<file path="src/rtl/pkt_switch_pkg.sv">
// pkt_switch_pkg: shared types for the packet switch (ingress FSM states, FIFO entry)
package pkt_switch_pkg;

    // Widest supported data word; narrower DATA_W values zero-extend into the entry
    localparam int MAX_DATA_W = 64;

    typedef enum logic [1:0] {
        ST_IDLE,
        ST_PKT,
        ST_DROP
    } ing_state_e;

    typedef struct packed {
        logic [MAX_DATA_W-1:0] data;
        logic                  sop;
        logic                  eop;
    } fifo_entry_t;

endpackage

</file>
<file path="src/rtl/pkt_fifo.sv">
// pkt_fifo: show-ahead ingress FIFO; a write into a full FIFO is taken when a pop frees a slot in the same cycle
module pkt_fifo
    import pkt_switch_pkg::*;
#(
    parameter  int DEPTH = 16,
    localparam int AW    = $clog2(DEPTH)
) (
    input  logic        clk,
    input  logic        resetN,
    input  logic        wr_en,
    input  fifo_entry_t wr_data,
    input  logic        rd_en,
    output fifo_entry_t rd_data,
    output logic [AW:0] count,
    output logic        full,
    output logic        empty
);

    fifo_entry_t   mem_q [DEPTH];
    logic [AW-1:0] wr_ptr_q, wr_ptr_d, rd_ptr_q, rd_ptr_d;
    logic [AW:0]   count_q, count_d;
    logic          do_wr, do_rd;

    // Pointer and occupancy update; pointers wrap naturally at DEPTH
    always_comb begin
        do_rd    = rd_en && count_q != '0;
        do_wr    = wr_en && (count_q != (AW+1)'(DEPTH) || do_rd);
        wr_ptr_d = wr_ptr_q + AW'(do_wr);
        rd_ptr_d = rd_ptr_q + AW'(do_rd);
        count_d  = count_q + (AW+1)'(do_wr) - (AW+1)'(do_rd);
    end

    // Pointer and count registers
    always_ff @(posedge clk or negedge resetN) begin
        if (!resetN) begin
            wr_ptr_q <= '0;
            rd_ptr_q <= '0;
            count_q  <= '0;
        end else begin
            wr_ptr_q <= wr_ptr_d;
            rd_ptr_q <= rd_ptr_d;
            count_q  <= count_d;
        end
    end

    // Storage needs no reset: only entries covered by count are ever consumed
    always_ff @(posedge clk) begin
        if (do_wr) mem_q[wr_ptr_q] <= wr_data;
    end

    assign rd_data = mem_q[rd_ptr_q];
    assign count   = count_q;
    assign full    = count_q == (AW+1)'(DEPTH);
    assign empty   = count_q == '0;

endmodule

</file>
<file path="src/rtl/pkt_switch_np.sv">
// pkt_switch_np: NUM_PORTS x NUM_PORTS packet switch with per-input FIFOs and per-output round-robin, packet-locked arbitration.
// Define SWITCH_STATS_EN to add per-egress transmitted-packet counters on outPktCnt.
module pkt_switch_np
    import pkt_switch_pkg::*;
#(
    parameter int NUM_PORTS  = 4,
    parameter int DATA_W     = 32,
    parameter int FIFO_DEPTH = 16,
    parameter int DEST_LSB   = 0
) (
    input  logic                             clk,
    input  logic                             resetN,
    input  logic [NUM_PORTS-1:0][DATA_W-1:0] inData,
    input  logic [NUM_PORTS-1:0]             inValid,
    input  logic [NUM_PORTS-1:0]             inSop,
    input  logic [NUM_PORTS-1:0]             inEop,
    output logic [NUM_PORTS-1:0]             inStall,
    output logic [NUM_PORTS-1:0][DATA_W-1:0] outData,
    output logic [NUM_PORTS-1:0]             outValid,
    output logic [NUM_PORTS-1:0]             outSop,
    output logic [NUM_PORTS-1:0]             outEop,
    input  logic [NUM_PORTS-1:0]             portStall,
    output logic [NUM_PORTS-1:0]             errFrame,
    output logic [NUM_PORTS-1:0]             errDest,
    output logic [NUM_PORTS-1:0]             errOvf
`ifdef SWITCH_STATS_EN
    ,output logic [NUM_PORTS-1:0][31:0]      outPktCnt
`endif
);

    localparam int PW = $clog2(NUM_PORTS);
    // One guard bit above the port index so out-of-range destinations are visible for power-of-two NUM_PORTS
    localparam int DW = PW + 1;
    localparam int AW = $clog2(FIFO_DEPTH);

    ing_state_e                       st_q [NUM_PORTS], st_d [NUM_PORTS];
    fifo_entry_t                      wr_ent [NUM_PORTS], head [NUM_PORTS];
    logic [AW:0]                      count [NUM_PORTS];
    logic [NUM_PORTS-1:0]             wr_en, pop, full, empty, unused_hi;
    logic [NUM_PORTS-1:0]             err_frame_q, err_frame_d, err_dest_q, err_dest_d, err_ovf_q, err_ovf_d;
    logic [NUM_PORTS-1:0]             lock_q, lock_d;
    logic [PW-1:0]                    owner_q [NUM_PORTS], owner_d [NUM_PORTS];
    logic [PW-1:0]                    rr_q [NUM_PORTS], rr_d [NUM_PORTS];
    logic [NUM_PORTS-1:0][DATA_W-1:0] o_data_q, o_data_d;
    logic [NUM_PORTS-1:0]             o_valid_q, o_valid_d, o_sop_q, o_sop_d, o_eop_q, o_eop_d;
    logic [PW-1:0]                    src, idx;
    logic                             take;
`ifdef SWITCH_STATS_EN
    logic [NUM_PORTS-1:0][31:0]       cnt_q, cnt_d;
`endif

    for (genvar i = 0; i < NUM_PORTS; i++) begin : g_fifo
        pkt_fifo #(.DEPTH(FIFO_DEPTH)) u_fifo (
            .clk     (clk),
            .resetN  (resetN),
            .wr_en   (wr_en[i]),
            .wr_data (wr_ent[i]),
            .rd_en   (pop[i]),
            .rd_data (head[i]),
            .count   (count[i]),
            .full    (full[i]),
            .empty   (empty[i])
        );
        assign inStall[i]   = count[i] >= (AW+1)'(FIFO_DEPTH - 1);
        assign unused_hi[i] = ^(head[i].data >> DATA_W);
    end

    // Ingress framing FSMs: decide which words enter the FIFO and flag framing, destination and overflow errors
    always_comb begin
        for (int i = 0; i < NUM_PORTS; i++) begin
            st_d[i]        = st_q[i];
            wr_en[i]       = 1'b0;
            err_frame_d[i] = 1'b0;
            err_dest_d[i]  = 1'b0;
            wr_ent[i]      = '{data: MAX_DATA_W'(inData[i]), sop: st_q[i] == ST_IDLE, eop: inEop[i]};
            if (inValid[i]) begin
                case (st_q[i])
                    ST_IDLE: begin
                        if (!inSop[i]) begin
                            err_frame_d[i] = 1'b1;
                        end else if (int'(inData[i][DEST_LSB +: DW]) >= NUM_PORTS) begin
                            err_dest_d[i] = 1'b1;
                            st_d[i]       = inEop[i] ? ST_IDLE : ST_DROP;
                        end else begin
                            wr_en[i] = 1'b1;
                            st_d[i]  = inEop[i] ? ST_IDLE : ST_PKT;
                        end
                    end
                    ST_PKT: begin
                        wr_en[i]       = 1'b1;
                        err_frame_d[i] = inSop[i];
                        st_d[i]        = inEop[i] ? ST_IDLE : ST_PKT;
                    end
                    default: st_d[i] = inEop[i] ? ST_IDLE : ST_DROP;
                endcase
            end
            err_ovf_d[i] = wr_en[i] && full[i] && !pop[i];
        end
    end

    // Egress arbitration: locked ports drain their owner, free ports grant round-robin from rr onward
    always_comb begin
        pop       = '0;
        lock_d    = lock_q;
        owner_d   = owner_q;
        rr_d      = rr_q;
        o_data_d  = o_data_q;
        o_valid_d = o_valid_q;
        o_sop_d   = o_sop_q;
        o_eop_d   = o_eop_q;
        src       = '0;
        idx       = '0;
        take      = 1'b0;
`ifdef SWITCH_STATS_EN
        cnt_d     = cnt_q;
`endif
        for (int p = 0; p < NUM_PORTS; p++) begin
            src  = owner_q[p];
            take = lock_q[p] && !empty[owner_q[p]];
            if (!portStall[p]) begin
                if (!lock_q[p]) begin
                    for (int k = NUM_PORTS - 1; k >= 0; k--) begin
                        idx = PW'((int'(rr_q[p]) + k) % NUM_PORTS);
                        if (!empty[idx] && head[idx].sop && head[idx].data[DEST_LSB +: PW] == PW'(p)) begin
                            src  = idx;
                            take = 1'b1;
                        end
                    end
                end
                o_valid_d[p] = take;
                o_sop_d[p]   = take && head[src].sop;
                o_eop_d[p]   = take && head[src].eop;
                if (take) begin
                    pop[src]    = 1'b1;
                    o_data_d[p] = head[src].data[DATA_W-1:0];
                    lock_d[p]   = !head[src].eop;
                    owner_d[p]  = src;
                    rr_d[p]     = lock_q[p] ? rr_q[p] : PW'((int'(src) + 1) % NUM_PORTS);
`ifdef SWITCH_STATS_EN
                    cnt_d[p]    = head[src].eop ? cnt_q[p] + 32'd1 : cnt_q[p];
`endif
                end
            end
        end
    end

    // Ingress state, arbitration state, error pulses and registered egress outputs
    always_ff @(posedge clk or negedge resetN) begin
        if (!resetN) begin
            st_q        <= '{default: ST_IDLE};
            owner_q     <= '{default: '0};
            rr_q        <= '{default: '0};
            lock_q      <= '0;
            o_data_q    <= '0;
            o_valid_q   <= '0;
            o_sop_q     <= '0;
            o_eop_q     <= '0;
            err_frame_q <= '0;
            err_dest_q  <= '0;
            err_ovf_q   <= '0;
`ifdef SWITCH_STATS_EN
            cnt_q       <= '0;
`endif
        end else begin
            st_q        <= st_d;
            owner_q     <= owner_d;
            rr_q        <= rr_d;
            lock_q      <= lock_d;
            o_data_q    <= o_data_d;
            o_valid_q   <= o_valid_d;
            o_sop_q     <= o_sop_d;
            o_eop_q     <= o_eop_d;
            err_frame_q <= err_frame_d;
            err_dest_q  <= err_dest_d;
            err_ovf_q   <= err_ovf_d;
`ifdef SWITCH_STATS_EN
            cnt_q       <= cnt_d;
`endif
        end
    end

    assign outData  = o_data_q;
    assign outValid = o_valid_q;
    assign outSop   = o_sop_q;
    assign outEop   = o_eop_q;
    assign errFrame = err_frame_q;
    assign errDest  = err_dest_q;
    assign errOvf   = err_ovf_q;
`ifdef SWITCH_STATS_EN
    assign outPktCnt = cnt_q;
`endif

endmodule

</file>
<file path="config.mk">
export PLATFORM = ihp-sg13g2
export DESIGN_NAME = pkt_switch_np
export DESIGN_NICKNAME = d
export VERILOG_FILES = /design/src/rtl/pkt_switch_pkg.sv /design/src/rtl/pkt_fifo.sv /design/src/rtl/pkt_switch_np.sv
export SDC_FILE = /design/constraint.sdc
export NUM_CORES = 2
export LEC_CHECK = 0
export ABC_AREA = 1
export BUFFER_PORTS_ARGS = -buffer_cell sg13g2_buf_1
export CAP_MARGIN = 20
export CORE_MARGIN = 25
export CORE_UTILIZATION = 55
export DETAILED_ROUTE_END_ITERATION = 6
export PLACE_DENSITY = 0.81
export SLEW_MARGIN = 10
export SYNTH_ARGS = -nofsm -noshare
export SYNTH_HDL_FRONTEND = slang
export SYNTH_MEMORY_MAX_BITS = 65536
export SYNTH_SLANG_ARGS = --single-unit
</file>
<file path="constraint.sdc">
create_clock -name clk -period 6.4 [get_ports clk]
set_clock_uncertainty 0.1 [all_clocks]
set_input_delay 0.64 -clock clk [delete_from_list [all_inputs] [get_ports clk]]
set_output_delay 0.64 -clock clk [all_outputs]
set_load 0.005 [all_outputs]
</file>
<file path="ihp-sg13g2_excerpts/config.mk">
# Some lines of ihp-sg13g2/config.mk
# The design's config.mk overrides what is set with ?=.
export DONT_USE_CELLS += \
sg13g2_lgcp_1 \
sg13g2_sighold \
sg13g2_slgcp_1 \
sg13g2_dfrbp_2
export MIN_ROUTING_LAYER    ?= Metal2
export MAX_ROUTING_LAYER    ?= Metal5
</file>
<file path="ihp-sg13g2_excerpts/tech.lef">
# Some lines of ihp-sg13g2/lef/sg13g2_tech.lef
LAYER Metal1
  TYPE ROUTING ;
  DIRECTION HORIZONTAL ;
  PITCH 0.42 ;
  WIDTH 0.16 ;
END Metal1
LAYER Metal2
  TYPE ROUTING ;
  DIRECTION VERTICAL ;
  PITCH 0.48 ;
  WIDTH 0.20 ;
END Metal2
LAYER Metal3
  TYPE ROUTING ;
  DIRECTION HORIZONTAL ;
  PITCH 0.42 ;
  WIDTH 0.20 ;
END Metal3
LAYER Metal4
  TYPE ROUTING ;
  DIRECTION VERTICAL ;
  PITCH 0.48 ;
  WIDTH 0.20 ;
END Metal4
LAYER Metal5
  TYPE ROUTING ;
  DIRECTION HORIZONTAL ;
  PITCH 0.42 ;
  WIDTH 0.20 ;
END Metal5
# Some lines of ihp-sg13g2/lef/sg13g2_stdcell.lef
SITE CoreSite
  CLASS CORE ;
  SIZE 0.48 BY 3.78 ;
END CoreSite
</file>
<file path="ihp-sg13g2_excerpts/setRC.tcl">
# Some lines of ihp-sg13g2/setRC.tcl
# kohm/um and pF/um, for estimates until the routed wires are extracted.
set_layer_rc -layer Metal2 -resistance 2.53519E-03 -capacitance 1.69121E-04
set_layer_rc -layer Metal3 -resistance 1.54329E-03 -capacitance 1.82832E-04
set_layer_rc -layer Metal4 -resistance 6.31424E-04 -capacitance 1.66454E-04
set_layer_rc -layer Metal5 -resistance 6.84051E-04 -capacitance 8.57431E-05
set_wire_rc -signal -resistance 2.07259E-03 -capacitance 1.73072E-04
set_wire_rc -clock -resistance 2.48603E-03 -capacitance 1.44812E-04
</file>
<file path="ihp-sg13g2_excerpts/cells.lib">
/* Excerpt of the cell library that the flow read, with its values unchanged. Cells: for some kinds
   of gate, the type with the most total area after synthesis. It also covers part of the worst
   setup path after synthesis. Delay tables are given for some arcs of that path. The other tables
   are samples, cut to their first index points. Everything else is left out. */
/* ihp-sg13g2/lib/sg13g2_stdcell_typ_1p20V_25C.lib */
library (sg13g2_stdcell_typ_1p20V_25C) {
  delay_model : table_lookup;
  capacitive_load_unit (1,pf);
  leakage_power_unit : "1pW";
  time_unit : "1ns";
  voltage_unit : "1V";
  input_threshold_pct_fall : 50;
  input_threshold_pct_rise : 50;
  nom_temperature : 25;
  nom_voltage : 1.2;
  output_threshold_pct_fall : 50;
  output_threshold_pct_rise : 50;
  slew_lower_threshold_pct_fall : 20;
  slew_lower_threshold_pct_rise : 20;
  slew_upper_threshold_pct_fall : 80;
  slew_upper_threshold_pct_rise : 80;
  operating_conditions (sg13g2_stdcell_typ_1p20V_25C) {
    process : 1;
    temperature : 25;
    voltage : 1.2;
  }
  lu_table_template (TIMING_DELAY_7x7ds1) {
    variable_1 : input_net_transition;
    variable_2 : total_output_net_capacitance;
  }
  power_lut_template (passive_POWER_7x1ds1) {
    variable_1 : input_transition_time;
  }
  cell (sg13g2_a21oi_1) {
    area : 9.072;
    cell_leakage_power : 114.477;
    pin (Y) {
      direction : "output";
      function : "!((A1*A2)+B1)";
    }
    pin (A1) {
      direction : "input";
      capacitance : 0.00301392;
    }
    pin (A2) {
      direction : "input";
      capacitance : 0.00304949;
    }
    pin (B1) {
      direction : "input";
      capacitance : 0.00287829;
    }
  }
  cell (sg13g2_buf_16) {
    area : 45.36;
    pin (X) {
      direction : "output";
      function : "A";
      timing () {
        related_pin : "A";
        timing_sense : positive_unate;
        timing_type : combinational;
        cell_fall (TIMING_DELAY_7x7ds1) {
          index_1 ("0.0186, 0.0966, 0.174, 0.3294, 0.6408, 1.263, 2.5074");
          index_2 ("0.001, 0.3744, 0.624, 1.0368, 1.728, 2.88, 4.8");
          values ( \
            "0.0631229, 0.12956, 0.165312, 0.223308, 0.320019, 0.480939, 0.749005", \
            "0.100157, 0.167888, 0.203552, 0.261638, 0.358405, 0.519348, 0.78702", \
            "0.124746, 0.194519, 0.230303, 0.288416, 0.385101, 0.546034, 0.813954", \
            "0.160312, 0.234926, 0.270804, 0.328902, 0.425571, 0.586231, 0.854067", \
            "0.208986, 0.292811, 0.329244, 0.386726, 0.482565, 0.643289, 0.910704", \
            "0.26891, 0.367907, 0.406347, 0.464199, 0.560185, 0.719694, 0.985989", \
            "0.346639, 0.465055, 0.50836, 0.569306, 0.66554, 0.826143, 1.0922" \
          );
        }
      }
    }
    pin (A) {
      direction : "input";
      capacitance : 0.0170499;
    }
  }
  cell (sg13g2_dfrbpq_1) {
    area : 48.9888;
    cell_leakage_power : 510.516;
    pin (Q) {
      direction : "output";
      function : "IQ";
    }
    pin (CLK) {
      direction : "input";
      capacitance : 0.00276968;
      internal_power () {
        rise_power (passive_POWER_7x1ds1) {
          index_1 ("0.0186, 0.0966, 0.174");
          values ( \
            "0.0110468, 0.0106605, 0.0106869" \
          );
        }
      }
    }
    pin (D) {
      direction : "input";
      capacitance : 0.00141962;
    }
    pin (RESET_B) {
      direction : "input";
      capacitance : 0.00508666;
    }
    ff (IQ,IQN) {
      clear : "RESET_B'";
      clocked_on : "CLK";
      next_state : "D";
    }
  }
  cell (sg13g2_nand2_1) {
    area : 7.2576;
    cell_leakage_power : 81.2456;
    pin (Y) {
      direction : "output";
      function : "!(A*B)";
    }
    pin (A) {
      direction : "input";
      capacitance : 0.00288593;
    }
    pin (B) {
      direction : "input";
      capacitance : 0.00297812;
    }
  }
  cell (sg13g2_nand3_1) {
    area : 9.072;
    pin (Y) {
      direction : "output";
      function : "!(A*B*C)";
      timing () {
        related_pin : "B";
        timing_sense : negative_unate;
        timing_type : combinational;
        cell_rise (TIMING_DELAY_7x7ds1) {
          index_1 ("0.0186, 0.0966, 0.174, 0.3294, 0.6408, 1.263, 2.5074");
          index_2 ("0.001, 0.0234, 0.039, 0.0648, 0.108, 0.18, 0.3");
          values ( \
            "0.0295372, 0.0930953, 0.136422, 0.208544, 0.327595, 0.527243, 0.85908", \
            "0.057047, 0.136423, 0.18092, 0.252667, 0.372284, 0.571684, 0.903882", \
            "0.0721303, 0.171405, 0.220565, 0.294749, 0.414805, 0.614123, 0.946171", \
            "0.0919035, 0.226326, 0.287454, 0.373062, 0.500542, 0.702267, 1.03455", \
            "0.116275, 0.306293, 0.388494, 0.499949, 0.652717, 0.873069, 1.21365", \
            "0.142293, 0.409546, 0.527117, 0.676919, 0.880621, 1.15463, 1.53984", \
            "0.164137, 0.535143, 0.703779, 0.922972, 1.20536, 1.57533, 2.06682" \
          );
        }
      }
    }
    pin (A) {
      direction : "input";
      capacitance : 0.00287977;
    }
    pin (B) {
      direction : "input";
      capacitance : 0.00300949;
    }
    pin (C) {
      direction : "input";
      capacitance : 0.00297917;
    }
  }
  cell (sg13g2_o21ai_1) {
    area : 9.072;
    cell_leakage_power : 126.64;
    pin (Y) {
      direction : "output";
      function : "!((A1+A2)*B1)";
    }
    pin (A1) {
      direction : "input";
      capacitance : 0.00337155;
    }
    pin (A2) {
      direction : "input";
      capacitance : 0.0033406;
    }
    pin (B1) {
      direction : "input";
      capacitance : 0.00320963;
    }
  }
}
</file>
Use of the excerpt's cells after synthesis
{"cell": "dfrbpq_1", "count": 2408, "total_area_um2": 117965.0}
{"cell": "o21ai_1", "count": 2815, "total_area_um2": 25537.7}
{"cell": "nand2_1", "count": 2693, "total_area_um2": 19544.7}
{"cell": "nand3_1", "count": 1135, "total_area_um2": 10296.7}
{"cell": "a21oi_1", "count": 965, "total_area_um2": 8754.5}
{"cell": "buf_16", "count": 65, "total_area_um2": 2948.4}
{"cell": "other types (33)", "count": 3961, "total_area_um2": 38438.1}
{"cell": "all cells", "count": 14042, "total_area_um2": 223485.1}

Cell delays on the worst setup path before layout
OpenSTA, ideal clock, no wires.
{"block": "synth_launch", "path_kind": "register to register", "launch_clock_arrival_ns": 0.0000}
{"cell": "dfrbpq_1", "pins": "CLK->Q", "edge_in_out": "rise->rise", "input_transition_ns": 0.0000, "fanout": 1, "output_load_pF": 0.0173, "cell_delay_ns": 0.1948, "out_arrival_ns": 0.1948}
{"cell": "buf_16", "pins": "A->X", "edge_in_out": "rise->rise", "input_transition_ns": 0.0798, "fanout": 7, "output_load_pF": 0.0531, "cell_delay_ns": 0.0960, "out_arrival_ns": 0.2908}
{"cell": "inv_8", "pins": "A->Y", "edge_in_out": "rise->fall", "input_transition_ns": 0.0298, "fanout": 2, "output_load_pF": 0.0196, "cell_delay_ns": 0.0242, "out_arrival_ns": 0.3150}
{"cell": "buf_16", "pins": "A->X", "edge_in_out": "fall->fall", "input_transition_ns": 0.0158, "fanout": 10, "output_load_pF": 0.0428, "cell_delay_ns": 0.0692, "out_arrival_ns": 0.3842}
{"cell": "buf_16", "pins": "A->X", "edge_in_out": "fall->fall", "input_transition_ns": 0.0239, "fanout": 10, "output_load_pF": 0.0279, "cell_delay_ns": 0.0704, "out_arrival_ns": 0.4546}
{"cell": "nand2_1", "pins": "A->Y", "edge_in_out": "fall->rise", "input_transition_ns": 0.0214, "fanout": 1, "output_load_pF": 0.0029, "cell_delay_ns": 0.0290, "out_arrival_ns": 0.4837}
{"cell": "nand3_1", "pins": "A->Y", "edge_in_out": "rise->fall", "input_transition_ns": 0.0273, "fanout": 1, "output_load_pF": 0.0029, "cell_delay_ns": 0.0585, "out_arrival_ns": 0.5421}
{"cell": "nand3_1", "pins": "B->Y", "edge_in_out": "fall->rise", "input_transition_ns": 0.0505, "fanout": 1, "output_load_pF": 0.0031, "cell_delay_ns": 0.0474, "out_arrival_ns": 0.5895}
{"cell": "nand3_1", "pins": "B->Y", "edge_in_out": "rise->fall", "input_transition_ns": 0.0387, "fanout": 1, "output_load_pF": 0.0055, "cell_delay_ns": 0.0875, "out_arrival_ns": 0.6770}
{"cell": "nand2_2", "pins": "B->Y", "edge_in_out": "fall->rise", "input_transition_ns": 0.0718, "fanout": 4, "output_load_pF": 0.0232, "cell_delay_ns": 0.0792, "out_arrival_ns": 0.7562}
{"cell": "nor2_2", "pins": "A->Y", "edge_in_out": "rise->fall", "input_transition_ns": 0.0683, "fanout": 1, "output_load_pF": 0.0084, "cell_delay_ns": 0.0521, "out_arrival_ns": 0.8083}
{"cell": "buf_8", "pins": "A->X", "edge_in_out": "fall->fall", "input_transition_ns": 0.0337, "fanout": 6, "output_load_pF": 0.0171, "cell_delay_ns": 0.0759, "out_arrival_ns": 0.8842}
{"cell": "[13 not listed]"}
{"cell": "nor2_2", "pins": "B->Y", "edge_in_out": "fall->rise", "input_transition_ns": 0.0251, "fanout": 3, "output_load_pF": 0.0165, "cell_delay_ns": 0.0809, "out_arrival_ns": 1.9693}
{"cell": "nand2_2", "pins": "A->Y", "edge_in_out": "rise->fall", "input_transition_ns": 0.0860, "fanout": 2, "output_load_pF": 0.0057, "cell_delay_ns": 0.0580, "out_arrival_ns": 2.0272}
{"cell": "nand2_1", "pins": "A->Y", "edge_in_out": "fall->rise", "input_transition_ns": 0.0418, "fanout": 1, "output_load_pF": 0.0039, "cell_delay_ns": 0.0380, "out_arrival_ns": 2.0652}
{"cell": "buf_4", "pins": "A->X", "edge_in_out": "rise->rise", "input_transition_ns": 0.0342, "fanout": 6, "output_load_pF": 0.0311, "cell_delay_ns": 0.1039, "out_arrival_ns": 2.1691}
{"cell": "nor2b_2", "pins": "A->Y", "edge_in_out": "rise->fall", "input_transition_ns": 0.0482, "fanout": 1, "output_load_pF": 0.0084, "cell_delay_ns": 0.0381, "out_arrival_ns": 2.2072}
{"cell": "buf_8", "pins": "A->X", "edge_in_out": "fall->fall", "input_transition_ns": 0.0312, "fanout": 7, "output_load_pF": 0.0248, "cell_delay_ns": 0.0774, "out_arrival_ns": 2.2846}
{"cell": "nand2_2", "pins": "A->Y", "edge_in_out": "fall->rise", "input_transition_ns": 0.0253, "fanout": 5, "output_load_pF": 0.0260, "cell_delay_ns": 0.0594, "out_arrival_ns": 2.3440}
{"cell": "nor2b_2", "pins": "A->Y", "edge_in_out": "rise->fall", "input_transition_ns": 0.0661, "fanout": 1, "output_load_pF": 0.0084, "cell_delay_ns": 0.0435, "out_arrival_ns": 2.3875}
{"cell": "buf_8", "pins": "A->X", "edge_in_out": "fall->fall", "input_transition_ns": 0.0313, "fanout": 5, "output_load_pF": 0.0588, "cell_delay_ns": 0.0895, "out_arrival_ns": 2.4770}
{"cell": "buf_8", "pins": "A->X", "edge_in_out": "fall->fall", "input_transition_ns": 0.0376, "fanout": 10, "output_load_pF": 0.0563, "cell_delay_ns": 0.0917, "out_arrival_ns": 2.5686}
{"cell": "buf_16", "pins": "A->X", "edge_in_out": "fall->fall", "input_transition_ns": 0.0369, "fanout": 10, "output_load_pF": 0.0569, "cell_delay_ns": 0.0818, "out_arrival_ns": 2.6505}
{"cell": "a21oi_1", "pins": "A2->Y", "edge_in_out": "fall->rise", "input_transition_ns": 0.0271, "fanout": 1, "output_load_pF": 0.0014, "cell_delay_ns": 0.0604, "out_arrival_ns": 2.7109}
{"block": "synth_path_end", "t_arrival_ns": 2.7109, "required_ns": 6.1775, "setup_slack_ns": 3.4666}

==> flow_summary_export.csv <==
group,metric,value,unit
synthesis,yosysWarningCount,1,
pwr,p_per_area,248,nW/µm²
route,routed_wirelength,528,mm
clocking,clk_pin_slew,20,ps
clocking,clock-root-buffer,"buf_16",
critical_path,reg2regPathDepth,32,
timing,fmax,189,MHz
final_layout,most-common-layout-cells,"o21ai_1, nand2_1, dfrbpq_1",
critical_path,cp.required,6620,ps
clocking,clk_path_buf_depth,4,
final_layout,drive_gt1_share,4.25,%
clocking,hold_buffers,0,
synthesis,ys_types,39,
clocking,clock-sinks,2408,
clocking,cts_tree,"built",
clocking,cts_resized,0,
run_status,status,"finished with violations",
placed_design,gp_congestion,0.532,
timing,hold_viol,0,
critical_path,worstPathMaxFanout,8,
route,viasPerCell,6.24,
critical_path,cpPeakStageDelay,430,ps
timing,fin_setup_tns,0,ps
clocking,clock_latency,480,ps
clocking,htree_levels,6,
synthesis,ys_ff_latch,2408,
global_route,grt_pass1_vias,101833,
critical_path,path_class,"reg2reg",
critical_path,startpoint,"g_fifo[1].u_fifo.rd_ptr_q[2]",
global_route,grt_util_all_layers,13.8,%
critical_path,reg2reg_slack,1100,ps
critical_path,crit_path_end_kind,"register",
route,first_pass_iters,5,
pwr,vdd_drop_max,6190,µV
placed_design,dp_cells,16744,
timing,tightestPinTransition,822,ps
flow_run,maxCapViolCount,0,
synthesis,seq_area_frac_synth,52.8,%
timing,hold_ws,185,ps
floorplan,num_rows,168,
placed_design,place_worst_setup_slack,1340,ps
timing,finalSetupViolCount,0,
global_route,grt_overflow,0,
synthesis,synthCells,14042,
critical_path,crit-reg2reg-launch,"g_fifo[1].u_fifo.rd_ptr_q[2]",
final_layout,fin_cells,17147,
placed_design,place_hpwl,407,mm
pwr,p_leak,11000,nW
route,wl_per_cell,30.8,µm
final_layout,layout_commonest_cell,"o21ai_1",
critical_path,r2r-end,"g_fifo[3].u_fifo.mem_q[5][18]",
floorplan,die_h,687,µm
clocking,cts-buffers-inserted,382,
route,vias,107045,
synthesis,netlist_area,223000,µm²
critical_path,cp_data_arrival_time,5520,ps
global_route,antenna_found_initial,9,
critical_path,critPathLaunchType,"register",
global_route,grt_pass1_wl,772,mm
floorplan,ioPinCount,302,
run_status,violations,"max-fanout violations",
timing,finalCritPeriodShare,82.8,%
floorplan,die-area,473000,µm²
final_layout,nets,17274,
timing,period_needed,5300,ps
critical_path,crit_path_top_delay_cell,"nand3_1",
timing,slew_headroom,67.2,%
route,drt_iter0_drc,8863,
clocking,post-cts-setup-buffers,0,
timing,drv_fanout,1,
route,antenna_left,0,
floorplan,start_util,55.3,%
floorplan,tap-cell-count,0,
critical_path,cp_common_cell,"buf_1",
global_route,grt_max_degree,17,
timing,slew_violations,0,
route,remaining_drc_errors,0,
timing,setup_ws,1100,ps
timing,rsz0062_at_grt,"false",
critical_path,cp-endpoint,"g_fifo[3].u_fifo.mem_q[5][18]",
min_path,min-delay-path-class,"reg2reg",
floorplan,coreArea,404000,µm²
placed_design,port_buffers,301,
final_layout,syn2layout_area_growth,12.9,%
synthesis,syn_area_per_cell,15.9,µm²
floorplan,die_x,687,µm
[Yosys cell counts (all sizes together)]
| cell | n | area share (%) |
|---|---|---|
| buf | 1406 | 8.6 |
| a21o | 58 | 0.33 |
| tiehi | 1 | 0.0032 |
| nand2b | 362 | 1.5 |
| nand3 | 1135 | 4.6 |
| and3 | 2 | 0.011 |
| nor2b | 90 | 0.39 |
| and2 | 62 | 0.25 |
| o21ai | 2815 | 11 |
| xor2 | 11 | 0.071 |
| nand4 | 13 | 0.063 |
| nand2 | 2798 | 9.3 |
| a21oi | 1043 | 4.4 |
| or2 | 1 | 0.0041 |
| nor4 | 4 | 0.019 |
| nor3 | 27 | 0.14 |
| dfrbpq | 2408 | 53 |
| dlygate4sd2 | 14 | 0.091 |
| nor2 | 339 | 1.2 |
| a22oi | 240 | 1.2 |
| inv | 1061 | 2.7 |
| xnor2 | 53 | 0.34 |
| nand3b | 27 | 0.15 |
| a221oi | 72 | 0.47 |
[state kept, by name (all words and copies together) (netlist names)]
signal	cells
errDest	4
outData	128
rr_q	8
lock_q	4
st_q	8
errFrame	4
g_fifo.u_fifo.count	20
g_fifo.u_fifo.mem_q	2176
outEop	4
g_fifo.u_fifo.rd_ptr_q	16
owner_q	8
outValid	4
g_fifo.u_fifo.wr_ptr_q	16
outSop	4
errOvf	4
[critical path: cells and delay by family (launching register included)]
kind / cells / cell delay, ps
simple gates: 20 / 2650
buf+inv: 9 / 1730
compound gates: 3 / 380
flops: 1 / 320
[kinds of logic (layout without fill, tap and decap cells)]
logic type | Yosys count | count (layout) | synth area share [%]
flops | 2408 | 2408 | 52.8
simple gates | 4860 | 4860 | 17.6
xor+xnor | 64 | 64 | 0.416
compound gates | 4228 | 4228 | 17.8
other cells | 1 | 2178 | 0.00325
buf+inv | 2481 | 3409 | 11.4
[report_power, final]
group / switching (mW) / internal [mW] / total, mW
registers: 1.92 / 27.8 / 29.7
clock network: 4.72 / 9.11 / 13.8
logic: 13.0 / 5.89 / 18.9
total: 19.6 / 42.8 / 62.5
[metrics by stage]
step | power, mW | area, µm² | util, %
floorplan | 42.0 | 239000 | -
global placement | 47.5 | 234000 | 57.9
CTS | 61.9 | 252000 | 62.4
finish | 62.5 | 252000 | 62.4
detailed placement | 48.0 | 234000 | 57.9
global route | 65.0 | 252000 | 62.4
[worst min path at each step]
stage | from | to | slack [ps] | cells past startpoint
global route | inValid[3] | st_q[1] | 40 | 2
CTS | inValid[0] | st_q[7] | 70 | 2
global placement | g_fifo[1].u_fifo.mem_q[14][31] | g_fifo[1].u_fifo.mem_q[14][31] | 170 | 2
finish | g_fifo[3].u_fifo.mem_q[10][12] | g_fifo[3].u_fifo.mem_q[10][12] | 180 | 2
detailed placement | g_fifo[0].u_fifo.mem_q[10][16] | g_fifo[0].u_fifo.mem_q[10][16] | 180 | 2
floorplan | g_fifo[2].u_fifo.mem_q[11][2] | g_fifo[2].u_fifo.mem_q[11][2] | 160 | 2
[area by class of cell]
cell class	instances	area [µm²]
clock buffer	401	18200
antenna	2	10.9
fill	20153	152000
inverter	1061	6080
multi-input combinational	9152	80000
tie	2176	15800
sequential	2408	118000
timing repair buffer	1947	14200
[layer usage]
metal,wire (µm),global-route usage (%),vias to the layer above
Metal5,1500,0.0503,-
Metal2,245000,32.4,49391
Metal1,-,-,52339
Metal3,229000,21.8,5156
Metal4,51800,2.10,159
(Power assumes the default switching activity.)
